--- src/rtl/riscv_pkg.sv ---
// Shared RISC-V core definitions: canonical NOP, base opcodes and fetch FSM states.
package riscv_pkg;

  // addi x0, x0, 0
  localparam logic [31:0] InstrNop = 32'h0000_0013;

  // Base opcode field (instr[6:0]); also used by the immediate generator.
  localparam logic [6:0] OpcodeLoad    = 7'b000_0011;
  localparam logic [6:0] OpcodeMiscMem = 7'b000_1111;
  localparam logic [6:0] OpcodeOpImm   = 7'b001_0011;
  localparam logic [6:0] OpcodeAuipc   = 7'b001_0111;
  localparam logic [6:0] OpcodeStore   = 7'b010_0011;
  localparam logic [6:0] OpcodeOp      = 7'b011_0011;
  localparam logic [6:0] OpcodeLui     = 7'b011_0111;
  localparam logic [6:0] OpcodeBranch  = 7'b110_0011;
  localparam logic [6:0] OpcodeJalr    = 7'b110_0111;
  localparam logic [6:0] OpcodeJal     = 7'b110_1111;
  localparam logic [6:0] OpcodeSystem  = 7'b111_0011;

  typedef enum logic [2:0] {
    StReset,
    StReq,
    StWait,
    StHold,
    StDrop
  } fetch_state_e;

  // Force an address onto a word boundary.
  function automatic logic [31:0] align_word(input logic [31:0] addr);
    return {addr[31:2], 2'b00};
  endfunction

endpackage

--- src/rtl/fetch_unit.sv ---
// Instruction fetch stage: owns the PC, keeps at most one memory request in flight,
// buffers a returned word while decode is stalled and squashes in-flight data on redirect.
module fetch_unit
  import riscv_pkg::*;
#(
  parameter logic [31:0] RESET_PC = 32'h0000_0000
) (
  input  logic        clk,
  input  logic        rst_n,
  output logic        imem_req_valid,
  output logic [31:0] imem_req_addr,
  input  logic        imem_req_ready,
  input  logic        imem_rsp_valid,
  input  logic [31:0] imem_rsp_data,
  input  logic        redirect_valid,
  input  logic [31:0] redirect_pc,
  input  logic        stall,
  output logic        if_valid,
  output logic [31:0] if_instr,
  output logic [31:0] if_pc,
  output logic [31:0] if_pc_plus4
);

  fetch_state_e state_q, state_d;
  logic [31:0]  pc_q, pc_d;
  logic [31:0]  hold_q, hold_d;
  logic         if_valid_q, if_valid_d;
  logic [31:0]  if_instr_q, if_instr_d;
  logic [31:0]  if_pc_q, if_pc_d;

  logic         slot_free;
  logic         awaiting_rsp;
  logic         deliver;
  logic [31:0]  deliver_data;

  // Output slot can take a new word if it is empty or decode consumes it this cycle.
  always_comb begin
    slot_free = !if_valid_q || !stall;
  end

  // Next-state logic: redirect wins over everything, otherwise the FSM advances.
  always_comb begin
    state_d      = state_q;
    pc_d         = pc_q;
    hold_d       = hold_q;
    // Decode takes the word whenever it is not stalled; nothing new means the slot empties.
    if_valid_d   = if_valid_q && stall;
    if_instr_d   = if_instr_q;
    if_pc_d      = if_pc_q;
    awaiting_rsp = 1'b0;
    deliver      = 1'b0;
    deliver_data = hold_q;

    if (redirect_valid) begin
      pc_d       = align_word(redirect_pc);
      if_valid_d = 1'b0;
      // A request is still owed a response if it was accepted but not yet answered.
      // A response arriving this very cycle settles the debt and is simply dropped.
      unique case (state_q)
        StReq:         awaiting_rsp = imem_req_ready;
        StWait, StDrop: awaiting_rsp = !imem_rsp_valid;
        default:       awaiting_rsp = 1'b0;
      endcase
      state_d = awaiting_rsp ? StDrop : StReq;
    end else begin
      unique case (state_q)
        StReset: begin
          state_d = StReq;
        end
        StReq: begin
          if (imem_req_ready) begin
            state_d = StWait;
          end
        end
        StWait: begin
          if (imem_rsp_valid) begin
            if (slot_free) begin
              deliver      = 1'b1;
              deliver_data = imem_rsp_data;
            end else begin
              hold_d  = imem_rsp_data;
              state_d = StHold;
            end
          end
        end
        StHold: begin
          if (slot_free) begin
            deliver      = 1'b1;
            deliver_data = hold_q;
          end
        end
        StDrop: begin
          if (imem_rsp_valid) begin
            state_d = StReq;
          end
        end
        default: begin
          state_d = StReset;
        end
      endcase

      // pc_q is still the address of the word being delivered; advance only now.
      if (deliver) begin
        if_valid_d = 1'b1;
        if_instr_d = deliver_data;
        if_pc_d    = pc_q;
        pc_d       = pc_q + 32'd4;
        state_d    = StReq;
      end
    end
  end

  // State and datapath registers with synchronous active-low reset.
  always_ff @(posedge clk) begin
    if (!rst_n) begin
      state_q    <= StReset;
      pc_q       <= align_word(RESET_PC);
      hold_q     <= InstrNop;
      if_valid_q <= 1'b0;
      if_instr_q <= InstrNop;
      if_pc_q    <= RESET_PC;
    end else begin
      state_q    <= state_d;
      pc_q       <= pc_d;
      hold_q     <= hold_d;
      if_valid_q <= if_valid_d;
      if_instr_q <= if_instr_d;
      if_pc_q    <= if_pc_d;
    end
  end

  // Request is a pure function of state so it stays stable while ready is low.
  always_comb begin
    imem_req_valid = (state_q == StReq);
    imem_req_addr  = pc_q;
    if_valid       = if_valid_q;
    if_instr       = if_instr_q;
    if_pc          = if_pc_q;
    if_pc_plus4    = if_pc_q + 32'd4;
  end

endmodule

--- config.mk ---
export PLATFORM = ihp-sg13g2
export DESIGN_NAME = fetch_unit
export DESIGN_NICKNAME = d
export VERILOG_FILES = /design/src/rtl/riscv_pkg.sv /design/src/rtl/fetch_unit.sv
export SDC_FILE = /design/constraint.sdc
export NUM_CORES = 1
export LEC_CHECK = 0
export ABC_AREA = 1
export BUFFER_PORTS_ARGS = -buffer_cell sg13g2_buf_4
export CAP_MARGIN = 20
export CELL_PAD_IN_SITES_DETAIL_PLACEMENT = 0
export CELL_PAD_IN_SITES_GLOBAL_PLACEMENT = 1
export CORE_MARGIN = 30
export CORE_UTILIZATION = 41
export CTS_BUF_LIST = sg13g2_buf_16
export DETAILED_ROUTE_END_ITERATION = 12
export PLACE_DENSITY_LB_ADDON = 0.1
export SLEW_MARGIN = 20
export SYNTH_ARGS = -nofsm -noshare
export SYNTH_HDL_FRONTEND = slang
export SYNTH_SLANG_ARGS = --single-unit
--- constraint.sdc ---
create_clock -name clk -period 2.76 [get_ports clk]
set_clock_uncertainty 0.1 [all_clocks]
set_input_delay 0.138 -clock clk [delete_from_list [all_inputs] [get_ports clk]]
set_output_delay 0.138 -clock clk [all_outputs]
set_load 0.1 [all_outputs]
; ---- Word level (Yosys, flattened, before mapping)
; Index checks and enable logic that the tools add are counted.
[op_classes]
addsub = 2
eq_ne = 9
muxes = 20
n_bitwise = 3
n_reduce_logical = 12
[op_table]
columns = cell, count
row1 = $mux 32, 5
row2 = $add 32x3->32 const B, 2
row3 = $mux 3, 7
row4 = $pmux 3 s5, 1
row5 = $ne 4x4->1 const B, 3
row6 = $eq 3x2->1 const B, 2
row7 = $mux 1, 5
row8 = $reduce_and 5->1, 1
row9 = $ne 4x1->1 const B, 1
row10 = $pmux 1 s2, 2
row11 = $reduce_and 4->1, 1
row12 = $reduce_or 2->1, 2
row13 = $eq 3x1->1 const B, 1
row14 = $eq 3x3->1 const B, 1
row15 = $logic_not 1->1, 3
row16 = $logic_not 3->1, 1
row17 = $ne 3x3->1 const B, 1
row18 = $not 1->1, 3
row19 = $reduce_and 2->1, 1
row20 = $reduce_bool 2->1, 1
row21 = $logic_and 1x1->1, 1
row22 = $logic_or 1x1->1, 1
[totals]
regBits = 132
in_bits = 70
word_cells = 53

; ---- Depth between registers and ports, before layout
; Gate-level depths: netlist of run 1.
[depth]
word_depth = 8
ltp_mapped = 19

; ---- Worst setup path before layout of run 1
; Ideal clock, no wire load.
[synth_path]
path_kind = reg-to-output
startpoint = register if_pc_q[2] (netlist: if_pc[2])
endpoint = output if_pc_plus4[29]
t_arrival_ns = 3.090
path_slack_ns = -0.568
path_stages_with_launch = 13
path_cell_list = dfrbpq_1 > nand2_2 > nor3_2 > nand4_1 > nor3_2 > nand4_1 > nor3_2 > nand4_1 > nor3_2 > nand4_1 > nor3_2 > a21oi_1 > nor2b_1
[synth_between]
elab_chain_len = 1
[synth_rtl]
columns = element, line_no
row1 = from (decl), fetch_unit.sv:29  ; logic [31:0] if_pc_q, if_pc_d;
row2 = from (signal assigned), fetch_unit.sv:128  ; if_pc_q <= if_pc_d;
row3 = $add 32x3->32, fetch_unit.sv:139  ; if_pc_plus4 = if_pc_q + 32'd4;
row4 = to (decl), fetch_unit.sv:21  ; output logic [31:0] if_pc_plus4
; No other way between the ends.

; ---- Worst setup path after layout of run 1
[layout_path]
startpoint = register if_pc_q[3] (netlist: if_pc[3])
endpoint = output if_pc_plus4[29]
; The elaborated chain is that of the path after synthesis.

==> impl_results.md, run 1 <==
* Unique masters post-synth at 26
* Routed wire length at 31600 um
* Die Wd at 230 um
* Failing checks: fanout limit
* First-pass GRT wire length at 47400 um
* Overall power at 0.00688 W
* Worst hold stages at 3
* Power density over the cells at 359 nW/um^2
* Slew headroom at 89.4%
* Sw frac at 21.1%
* Finished Core Util at 67.9%
* Commonest non-fill, non-tap cell in the layout: buf_4
* Psw at 0.00145 W
* Slew @ Worst Pin at 0.266 ns
* Top delay family on crit path: simple AND/OR/NAND/NOR gates
* P_int at 0.00543 W
* Placed Cells at 1130
* Nets at 1332
* Via count at 6651
* Std cell rows at 44
* Skew-Pair Late Insertion Delay at 0.29 ns
* Worst path most repeated cell: nor3_2
* Tap cells at 0
* Post-route DRC at 0
* Initial drt markers at 314
* Hold Path Class: input pin to register
* Critical path, cell by cell: nand2_2, nor3_2, nand4_1, nor3_2, nand4_1, nor3_2, nand4_1, buf_2, nor3_2, nand4_1, buf_2, nor3_2, buf_8, nand3_1, nor2b_2, buf_8
* Sequential power share at 38.6%
* Bufs on Longest Clock Path at 3
* Worst Reg-to-Reg Cells at 20
* Mapped cell area at 11900 um^2
* H-tree levels at 5
* Initial Utilization at 42.1%
* CP bufs+invs at 4
* Pin count of the biggest net entering global routing at 17
* Ports at 200
* Final Hold Fails at 0
* Root Driver: buf_16
* Syn Area/Cell at 15.0 um^2
* CTS tree: done
* Critical Path Sink Type: output pin
* Endpoints failing setup at 0
* Via count of the first global-routing pass at 6880
* Initial antenna violation count at 0
* Core area at 28300 um^2
* Multi-input logic area at 4700 um^2
* Crit Path Max Fanout at 7
* TritonRoute pass-1 iters at 5
* Period Utilization, post-route at 95.2%
* Commonest non-fill, non-tap cells in the layout: 185 x buf_4, 161 x a21oi_1, 128 x tiehi
* Total track usage at 7.91%
* Critical path data arrival time at 2.39 ns
* Req. time, crit path at 2.52 ns
* Post-Syn Instances at 792
* Area growth, synth to finish at 61.5%
* Tmin final at 2.63 ns
* Clk sink count at 128
* Startpoint types: register
* # port buffers at 191
* Number of synthesized register bits at 128
* Vias per cell at 5.27
* Pleak at 741 nW
* Critical path class: register to output pin
* Warnings from Yosys at 1
* ANT nets after route at 0
* # fillers at 1364
* Max_cap viols at 0
* Clock power frac at 49.5%
* Top area cells in the synthesized netlist: dfrbpq_1 53%, a21oi_1 12%, o21ai_1 8.5%, nand2_1 5.1%, inv_1 4.3%
* FMAX at 0.381 GHz
* Synth top area share at 52.8%
* Share of layout cells above drive strength 1 at 21.2%
* GPL Wtd Cong at 0.555
* Per-cell routed wire length at 25.1 um
* Max-slew violations at 0
* Antenna Cells at 0
* CTS buffer count at 49
* Synth area leader: dfrbpq_1
* DP HPWL at 24300 um
* Critical path's largest stage delay at 0.20 ns
* Reg area at 6280 um^2
* Final cell count without fillers at 1262
* Remaining global-route overflow at 0
* CTS clk-pin slew, worst paths at 0.02 ns
* Sequential area share after synthesis at 52.8%
* Final Cell Area at 19200 um^2
* Number of max-fanout violations in the final report at 1
* Cell depth of the worst setup path at 16
* Worst VDD drop at 0.0122 V
* Status: finished with violations
* Comb power frac at 11.9%
* Die Ht at 230 um
* Area after DPL at 15800 um^2
* RSZ-0062 raised after global routing: yes
* Crit-path slowest cell: dfrbpq_2
* Die area at 53000 um^2
## cell type report
type                            count  share of cell area (%)
Clock inverter                      2                  0.0567
Tie cell                          134                    5.07
Multi-Input combinational cell    511                    24.5
Sequential cell                   128                    32.7
Timing Repair Buffer              345                    23.4
Clock buffer                       49                    11.6
Inverter                           93                    2.66
## state kept, by name (all words and copies together), names as in the netlist
register,flops
if_valid,1
if_pc,30
imem_req_addr,30
hold_q,32
if_instr,32
state_q,3
## worst paths after layout
kind               startpoint  slack [ns]                 to
max                  if_pc[3]        0.13    if_pc_plus4[29]
min           redirect_pc[15]        0.02  imem_req_addr[15]
max reg2reg  imem_req_addr[3]        0.29  imem_req_addr[26]
min reg2reg         hold_q[7]        0.18          hold_q[7]
## worst reg2reg max path, stage by stage, from the launching register on
cell,delay (ns)
dfrbpq_1,0.22
nand2_1,0.11
nor2b_2,0.10
nand2_1,0.07
nor2b_1,0.13
nand3_1,0.15
nor2_1,0.10
nand2_1,0.10
nor2_1,0.12
nand3_1,0.12
buf_4,0.10
nor3_2,0.09
nand4_1,0.12
buf_2,0.12
nor3_2,0.15
buf_1,0.11
inv_1,0.04
nor2_1,0.11
o21ai_1,0.08
a21oi_1,0.07
nor2_1,0.04
## cells in the mapped netlist, drive strengths merged
library cell	number
xor2	6
dfrbpq	128
nand2b	5
a221oi	2
nor3	17
nand2	84
a21oi	162
a21o	1
nand3b	3
or2	1
nand3	30
and2	1
tielo	1
nand4	8
a22oi	25
buf	58
nor4	1
nor2	32
o21ai	111
xnor2	14
inv	93
tiehi	1
nor2b	8
## metrics by stage
stage / setup slack [ns] / hold WS [ns] / setup TNS (ns)
floorplan: -0.334 / 0.149 / -1.08
global placement: -0.00715 / 0.175 / -0.0124
finish: 0.133 / 0.0208 / 0
CTS: 0.0241 / 0.00173 / 0
global route: -0.151 / 0.00280 / -0.786
detailed placement: -0.0927 / 0.179 / -0.305
## what timing repair did
action,CTS,global route
endpoints found under the hold margin,92,0
endpoints found under the setup margin,9,18
gates resized for setup,0,9
pin swaps,3,13
setup buffers,7,17
hold buffers,57,0
## power by group through the flow
stage	clock, W	combinational (W)	sequential, W
floorplan	0	0.000274	0.00290
global placement	0	0.000759	0.00267
detailed placement	0	0.000759	0.00267
CTS	0.00344	0.000814	0.00266
global route	0.00353	0.000868	0.00266
finish	0.00341	0.000819	0.00266
## logic make-up (layout without fill, tap and decap cells)
group | after synthesis | count (layout) | synth area share [%]
DFF | 128 | 128 | 52.8
xor gates and xnor gates | 20 | 20 | 2.44
buffers and inverters | 151 | 489 | 7.80
and+or+nand+nor | 190 | 190 | 13.4
other | 2 | 134 | 0.122
AOI/OAI and AO/OA | 301 | 301 | 23.5
## per-layer routing
layer   global-route usage [%]  vias to the layer above  part of all wire, %  routed length [um]
Metal1                       -                     3579                    -                   -
Metal2                    19.8                     2970                   54               17200
Metal3                    12.6                      102                   43               13800
Metal4                       0                        0                  2.0                 647
Metal5                       0                        -                    0                   0
Power figures use the tool's default switching activity.
==> inputs of run 2 (changes only) <==
CORE_MARGIN = 25   (was 30)
SLEW_MARGIN = default   (was 20)
==> impl_results.md, run 2 (same netlist as run 1, synthesis figures left out) <==
* Status: finished with violations
* Failing checks: fanout limit
* Worst path most repeated cell: nor3_2
* Endpoints failing setup at 0 (unchanged)
* Req. time, crit path at 2.52 ns (about the same)
* Period Utilization, post-route at 99.4% (+4.2 points)
* Final Worst Setup Slack at 0.0169 ns (-0.116 ns)
* Clk sink count at 128 (unchanged)
* Initial antenna violation count at 0 (unchanged)
* # port buffers at 191 (unchanged)
* Critical path class: register to output pin
* Die Ht at 220 um (-4.3%)
* Hold wc startpoint: redirect_pc[30]
* Bufs on Longest Clock Path at 3 (unchanged)
* TritonRoute pass-1 iters at 4 (-1)
* Worst Hold Path EP: imem_req_addr[30]
* Core area at 28200 um^2 (-0.28%)
* Overall power at 0.00687 W (-0.26%)
* Top Usage Layer GRT: Metal2
* Final Cell Area at 19100 um^2 (-0.32%)
* DP HPWL at 23600 um (-3.1%)
* Max_cap viols at 0 (unchanged)
* Antenna Cells at 0 (unchanged)
* CTS clk-pin slew, worst paths at 0.02 ns (about the same)
* Worst VDD drop at 0.00426 V (-65%)
* Via count of the first global-routing pass at 6724 (-2.3%)
* Sequential power share at 38.7% (about the same)
* Post-route DRC at 0 (unchanged)
* Ports at 200 (unchanged)
* Critical path data arrival time at 2.51 ns (+0.12 ns)
* Metal4 Resource Use GR at 0% (unchanged)
* Worst hold stages at 3 (unchanged)
* Power density over the cells at 359 nW/um^2 (about the same)
* Critical R2R Capture: imem_req_addr[29]
* Initial Utilization at 42.2% (+0.12 points)
* Root Driver: buf_16
* Initial drt markers at 309 (-1.6%)
* Finished Core Util at 67.9% (about the same)
* Total track usage at 8.27% (+0.35 points)
* Critical path's largest stage delay at 0.19 ns (about the same)
* Psw at 0.00144 W (-1.0%)
* Vias per cell at 5.21 (-1.2%)
* Area growth, synth to finish at 61.0%
* Share of layout cells above drive strength 1 at 21.3% (+0.18 points)
* Worst Reg-to-Reg Cells at 17 (-15%)
* Commonest non-fill, non-tap cell in the layout: buf_4
* Startpoint types: register
* FMAX at 0.365 GHz (-4.2%)
* Pin count of the biggest net entering global routing at 17 (unchanged)
* ANT nets after route at 0 (unchanged)
* Pre-CTS setup slack at -0.0890 ns (+0.00371 ns)
* Number of max-fanout violations in the final report at 1 (unchanged)
* CTS buffer count at 49 (unchanged)
* Hold Path Class: input pin to register
* CTS tree: done
* GR Util Metal3 at 13.1% (+0.47 points)
* Final cell count without fillers at 1256 (-0.48%)
* Critical path, cell by cell: nand2_2, nor3_2, nand4_1, nor3_2, nand4_1, nor3_2, nand4_1, buf_2, nor3_2, nand4_1, buf_4, nor3_2, buf_8, nand3_1, nand2_1, nand2_2, buf_8
* # fillers at 1372 (+0.59%)
* Slew headroom at 86.2% (-3.2 points)
* Nets at 1328 (-0.30%)
* Per-cell routed wire length at 24.2 um (-3.6%)
* P_int at 0.00543 W (about the same)
* Routed wire length at 30400 um (-4.0%)
* First-pass GRT wire length at 45700 um (-3.6%)
* Comb power frac at 11.9% (about the same)
* FF-to-FF setup slack at 0.31 ns (+0.02 ns)
* Remaining global-route overflow at 0 (unchanged)
* FF-to-FF Start: imem_req_addr[3]
* Crit-path slowest cell: dfrbpq_2
* Max-slew violations at 0 (unchanged)
* Std cell rows at 44 (unchanged)
* Tap cells at 0 (unchanged)
* Final Hold Fails at 0 (unchanged)
* Area after DPL at 15800 um^2 (about the same)
* Placed Cells at 1131 (+0.088%)
* Via count at 6540 (-1.7%)
* Slew @ Worst Pin at 0.346 ns (+0.0800 ns)
* Sw frac at 20.9% (-0.16 points)
* Die area at 48500 um^2 (-8.5%)
* Crit Path Max Fanout at 7 (unchanged)
* Critical path origin: if_pc[2]
* RSZ-0062 raised after global routing: yes
* Clock power frac at 49.5% (about the same)
* Skew-Pair Late Insertion Delay at 0.29 ns (about the same)
* Die Wd at 220 um (-4.3%)
* H-tree levels at 5 (unchanged)
* Metal2 Track Usage GR at 20.8% (+0.99 points)
* Pleak at 737 nW (-0.46%)
* Critical Path Sink Type: output pin
* Commonest non-fill, non-tap cells in the layout: 186 x buf_4, 161 x a21oi_1, 128 x tiehi
* Tmin final at 2.74 ns (+0.116 ns)
* GPL Wtd Cong at 0.559 (+0.59%)
[run 2: repair_timing]
action / CTS / global route
setup buffers: 7 / 14
pin swaps: 4 / 16
endpoints found under the setup margin: 10 / 14
hold endpoints to repair: 90 / 0
hold buffers: 55 / 0
gates resized for setup: 0 / 10
[run 2: power groups by stage]
stage	sequential, W	combinational (W)	clock [W]
detailed placement	0.00267	0.000755	0
finish	0.00266	0.000814	0.00340
floorplan	0.00290	0.000274	0
global route	0.00266	0.000864	0.00352
global placement	0.00267	0.000756	0
CTS	0.00266	0.000809	0.00343
[run 2: worst max-delay path by stage]
stage / slack (ns) / cells after the start / endpoint
after floorplan: -0.33 / 11 / if_pc_plus4[28]
after global placement: -0.01 / 13 / if_pc_plus4[31]
after detailed placement: -0.09 / 13 / if_pc_plus4[29]
after CTS: 0.005 / 16 / if_pc_plus4[29]
after global routing: -0.21 / 17 / if_pc_plus4[30]
final: 0.02 / 17 / if_pc_plus4[30]
[run 2: layout make-up]
type | count | area [um^2] | area share [%]
inverters | 93 | 510 | 2.66
flip-flops and latches | 128 | 6280 | 32.8
clock buffers | 49 | 2220 | 11.6
multi-input cells | 511 | 4710 | 24.6
repair buffers | 341 | 4440 | 23.2
tie cells | 134 | 973 | 5.08
[run 2: critical path, delay by kind of cell (launching register included)]
kind,cells,cell delay (ns)
simple gates,13,1.56
buf+inv,4,0.44
flops,1,0.19
[run 2: routing by layer]
metal	share of wire, %	vias to the layer above	wire length [um]
Metal1	-	3589	-
Metal2	55	2899	16800
Metal3	44	52	13200
Metal4	0.94	0	285
Metal5	0	-	0
[run 2: metrics by stage]
step | hold slack [ns] | setup TNS [ns]
floorplan | 0.149 | -1.08
global placement | 0.176 | -0.0249
detailed placement | 0.179 | -0.285
CTS | 0.00517 | 0
global route | 0.0213 | -0.891
finish | 0.0199 | 0
==> inputs of run 3 (changes only) <==
PLACE_DENSITY = 0.89   (was default)
PLACE_DENSITY_LB_ADDON = default   (was 0.1)
==> impl_results.md, run 3 (same netlist as run 1, synthesis figures left out) <==
* Startpoint types: register
* Max_cap viols at 0 (unchanged)
* Sw frac at 21.1% (+0.17 points)
* Clock power frac at 49.5% (about the same)
* Critical path, cell by cell: nand2_2, nor3_2, nand4_1, nor3_2, nand4_1, buf_2, nor3_2, nand4_1, buf_2, nor3_2, buf_1, buf_1, buf_1, buf_1, buf_1, buf_1, buf_2, xor2_1, buf_8
* Remaining global-route overflow at 0 (unchanged)
* Total track usage at 8.42% (+0.15 points)
* Share of layout cells above drive strength 1 at 21.2% (-0.16 points)
* Initial antenna violation count at 0 (unchanged)
* Power density over the cells at 356 nW/um^2 (-0.72%)
* Nets at 1345 (+1.3%)
* Overall power at 0.00689 W (+0.35%)
* Critical path data arrival time at 2.41 ns (-0.10 ns)
* Die Wd at 220 um (unchanged)
* Comb power frac at 11.9% (about the same)
* Final Worst Setup Slack at 0.111 ns (+0.0937 ns)
* P_int at 0.00543 W (+0.13%)
* Worst VDD drop at 0.00386 V (-9.5%)
* TritonRoute pass-1 iters at 5 (+1)
* ANT nets after route at 0 (unchanged)
* Core area at 28200 um^2 (unchanged)
* Max-slew violations at 0 (unchanged)
* RSZ-0062 raised after global routing: yes
* Endpoints failing setup at 0 (unchanged)
* Failing checks: fanout limit
* Req. time, crit path at 2.52 ns (about the same)
* Per-cell routed wire length at 24.5 um (+1.4%)
* Critical path's largest stage delay at 0.19 ns (about the same)
* CTS clk-pin slew, worst paths at 0.02 ns (about the same)
* Critical Path Sink Type: output pin
* CTS buffer count at 49 (unchanged)
* Sequential power share at 38.6% (about the same)
* FF-to-FF Start: imem_req_addr[3]
* DP HPWL at 23500 um (-0.46%)
* Worst Setup EP: if_pc_plus4[21]
* Final Hold Fails at 0 (unchanged)
* Critical path class: register to output pin
* Antenna Cells at 0 (unchanged)
* Via count of the first global-routing pass at 6757 (+0.49%)
* Slew headroom at 86.4% (+0.14 points)
* Clk sink count at 128 (unchanged)
* Hold Path Class: input pin to register
* Crit-path slowest cell: dfrbpq_2
* Std cell rows at 44 (unchanged)
* Psw at 0.00145 W (+1.2%)
* # port buffers at 191 (unchanged)
* CTS tree: done
* Pre-CTS setup slack at -0.0983 ns (-0.00931 ns)
* Die area at 48500 um^2 (unchanged)
* Tmin final at 2.65 ns (-0.0937 ns)
* # fillers at 1341 (-2.3%)
* Pleak at 731 nW (-0.90%)
* Period Utilization, post-route at 96.0% (-3.4 points)
* Status: finished with violations
* Worst path most repeated cell: buf_1
* FF-to-FF setup slack at 0.25 ns (-0.06 ns)
* Vias per cell at 5.28 (+1.4%)
* Initial drt markers at 284 (-8.1%)
* Ports at 200 (unchanged)
* Root Driver: buf_16
* Die Ht at 220 um (unchanged)
* Final Cell Area at 19300 um^2 (+1.1%)
* Initial Utilization at 42.2% (unchanged)
* Via count at 6732 (+2.9%)
* Tap cells at 0 (unchanged)
* GPL Wtd Cong at 0.572 (+2.5%)
* Routed wire length at 31300 um (+3.0%)
* Area growth, synth to finish at 62.7%
* Slew @ Worst Pin at 0.342 ns (-0.00354 ns)
* Skew-Pair Late Insertion Delay at 0.29 ns (about the same)
* Pin count of the biggest net entering global routing at 17 (unchanged)
* First-pass GRT wire length at 47000 um (+2.9%)
* Post-route DRC at 0 (unchanged)
* Critical R2R Capture: imem_req_addr[31]
* Number of max-fanout violations in the final report at 1 (unchanged)
* Critical path origin: if_pc[2]
* Crit Path Max Fanout at 3 (-4)
* Commonest non-fill, non-tap cells in the layout: 181 x buf_4, 160 x a21oi_1, 128 x tiehi
* FMAX at 0.377 GHz (+3.5%)
* Worst Reg-to-Reg Cells at 19 (+2)
* Bufs on Longest Clock Path at 3 (unchanged)
* Area after DPL at 15800 um^2 (about the same)
* H-tree levels at 5 (unchanged)
* Commonest non-fill, non-tap cell in the layout: buf_4
* Fin Hold WS at 0.0227 ns (+0.00277 ns)
## run 3: cell count changes in the layout (fill, tap and decap cells not counted), moves of 2 or more
cell,change
buf_1,+11
buf_8,+4
buf_2,+3
inv_1,+2
buf_4,-5
dlygate4sd3_1,+4
## run 3: worst min-delay path by stage
| stage | startpoint | endpoint | slack [ns] | cells past startpoint |
|---|---|---|---|---|
| 6_report | redirect_pc[3] | imem_req_addr[3] | 0.02 | 5 |
| 5_1_grt | redirect_pc[3] | imem_req_addr[3] | 0.02 | 5 |
| 4_1_cts | redirect_pc[3] | imem_req_addr[3] | 0.002 | 5 |
| 3_5_place_dp | hold_q[26] | hold_q[26] | 0.18 | 2 |
| 3_3_place_gp | hold_q[27] | hold_q[27] | 0.17 | 2 |
| 2_1_floorplan | imem_rsp_data[10] | if_instr[10] | 0.15 | 2 |
## run 3: area by class of cell
| cell class | instances | area [um^2] | area share, % |
|---|---|---|---|
| clock buffer | 49 | 2220 | 11.5 |
| multi-input combinational | 511 | 4710 | 24.4 |
| inverter | 93 | 510 | 2.64 |
| tie | 134 | 973 | 5.03 |
| clock inverter | 2 | 10.9 | 0.0563 |
| timing repair buffer | 358 | 4640 | 24.0 |
| sequential | 128 | 6280 | 32.5 |
## run 3: power by group through the flow
stage / logic [W] / clock network (W) / registers, W
floorplan: 0.000274 / 0 / 0.00290
global placement: 0.000755 / 0 / 0.00267
detailed placement: 0.000756 / 0 / 0.00267
CTS: 0.000814 / 0.00343 / 0.00266
global route: 0.000874 / 0.00352 / 0.00266
finish: 0.000823 / 0.00341 / 0.00266
## run 3: critical path: cells and delay by family, from the launching register on
family	cells	cell delay (ns)
DFF	1	0.19
buffers and inverters	10	0.87
xor gates and xnor gates	1	0.15
and+or+nand+nor	8	0.94
## run 3: per-layer routing
| layer | global-route usage, % | wire length, um | vias to the layer above |
|---|---|---|---|
| Metal4 | 0.127 | 369 | 2 |
| Metal3 | 13.3 | 13800 | 84 |
| Metal2 | 21.1 | 17000 | 3032 |
| Metal5 | 0 | 8 | - |
| Metal1 | - | - | 3614 |
## run 3: stage by stage
| step | std cells | util, % | TNS [ns] |
|---|---|---|---|
| after floorplan | 924 | - | -1.08 |
| after global placement | 1130 | 55.9 | 0 |
| after detailed placement | 1130 | 55.9 | -0.312 |
| after CTS | 1247 | 67.5 | 0 |
| after global routing | 1275 | 68.6 | -0.502 |
| final | 1275 | 68.6 | 0 |
## run 3: timing repair
action,4_1_cts,5_1_grt
setup buffers,7,28
hold endpoints to repair,89,0
hold buffers,59,0
endpoints found under the setup margin,9,15
gates resized for setup,0,16
pin swaps,2,12
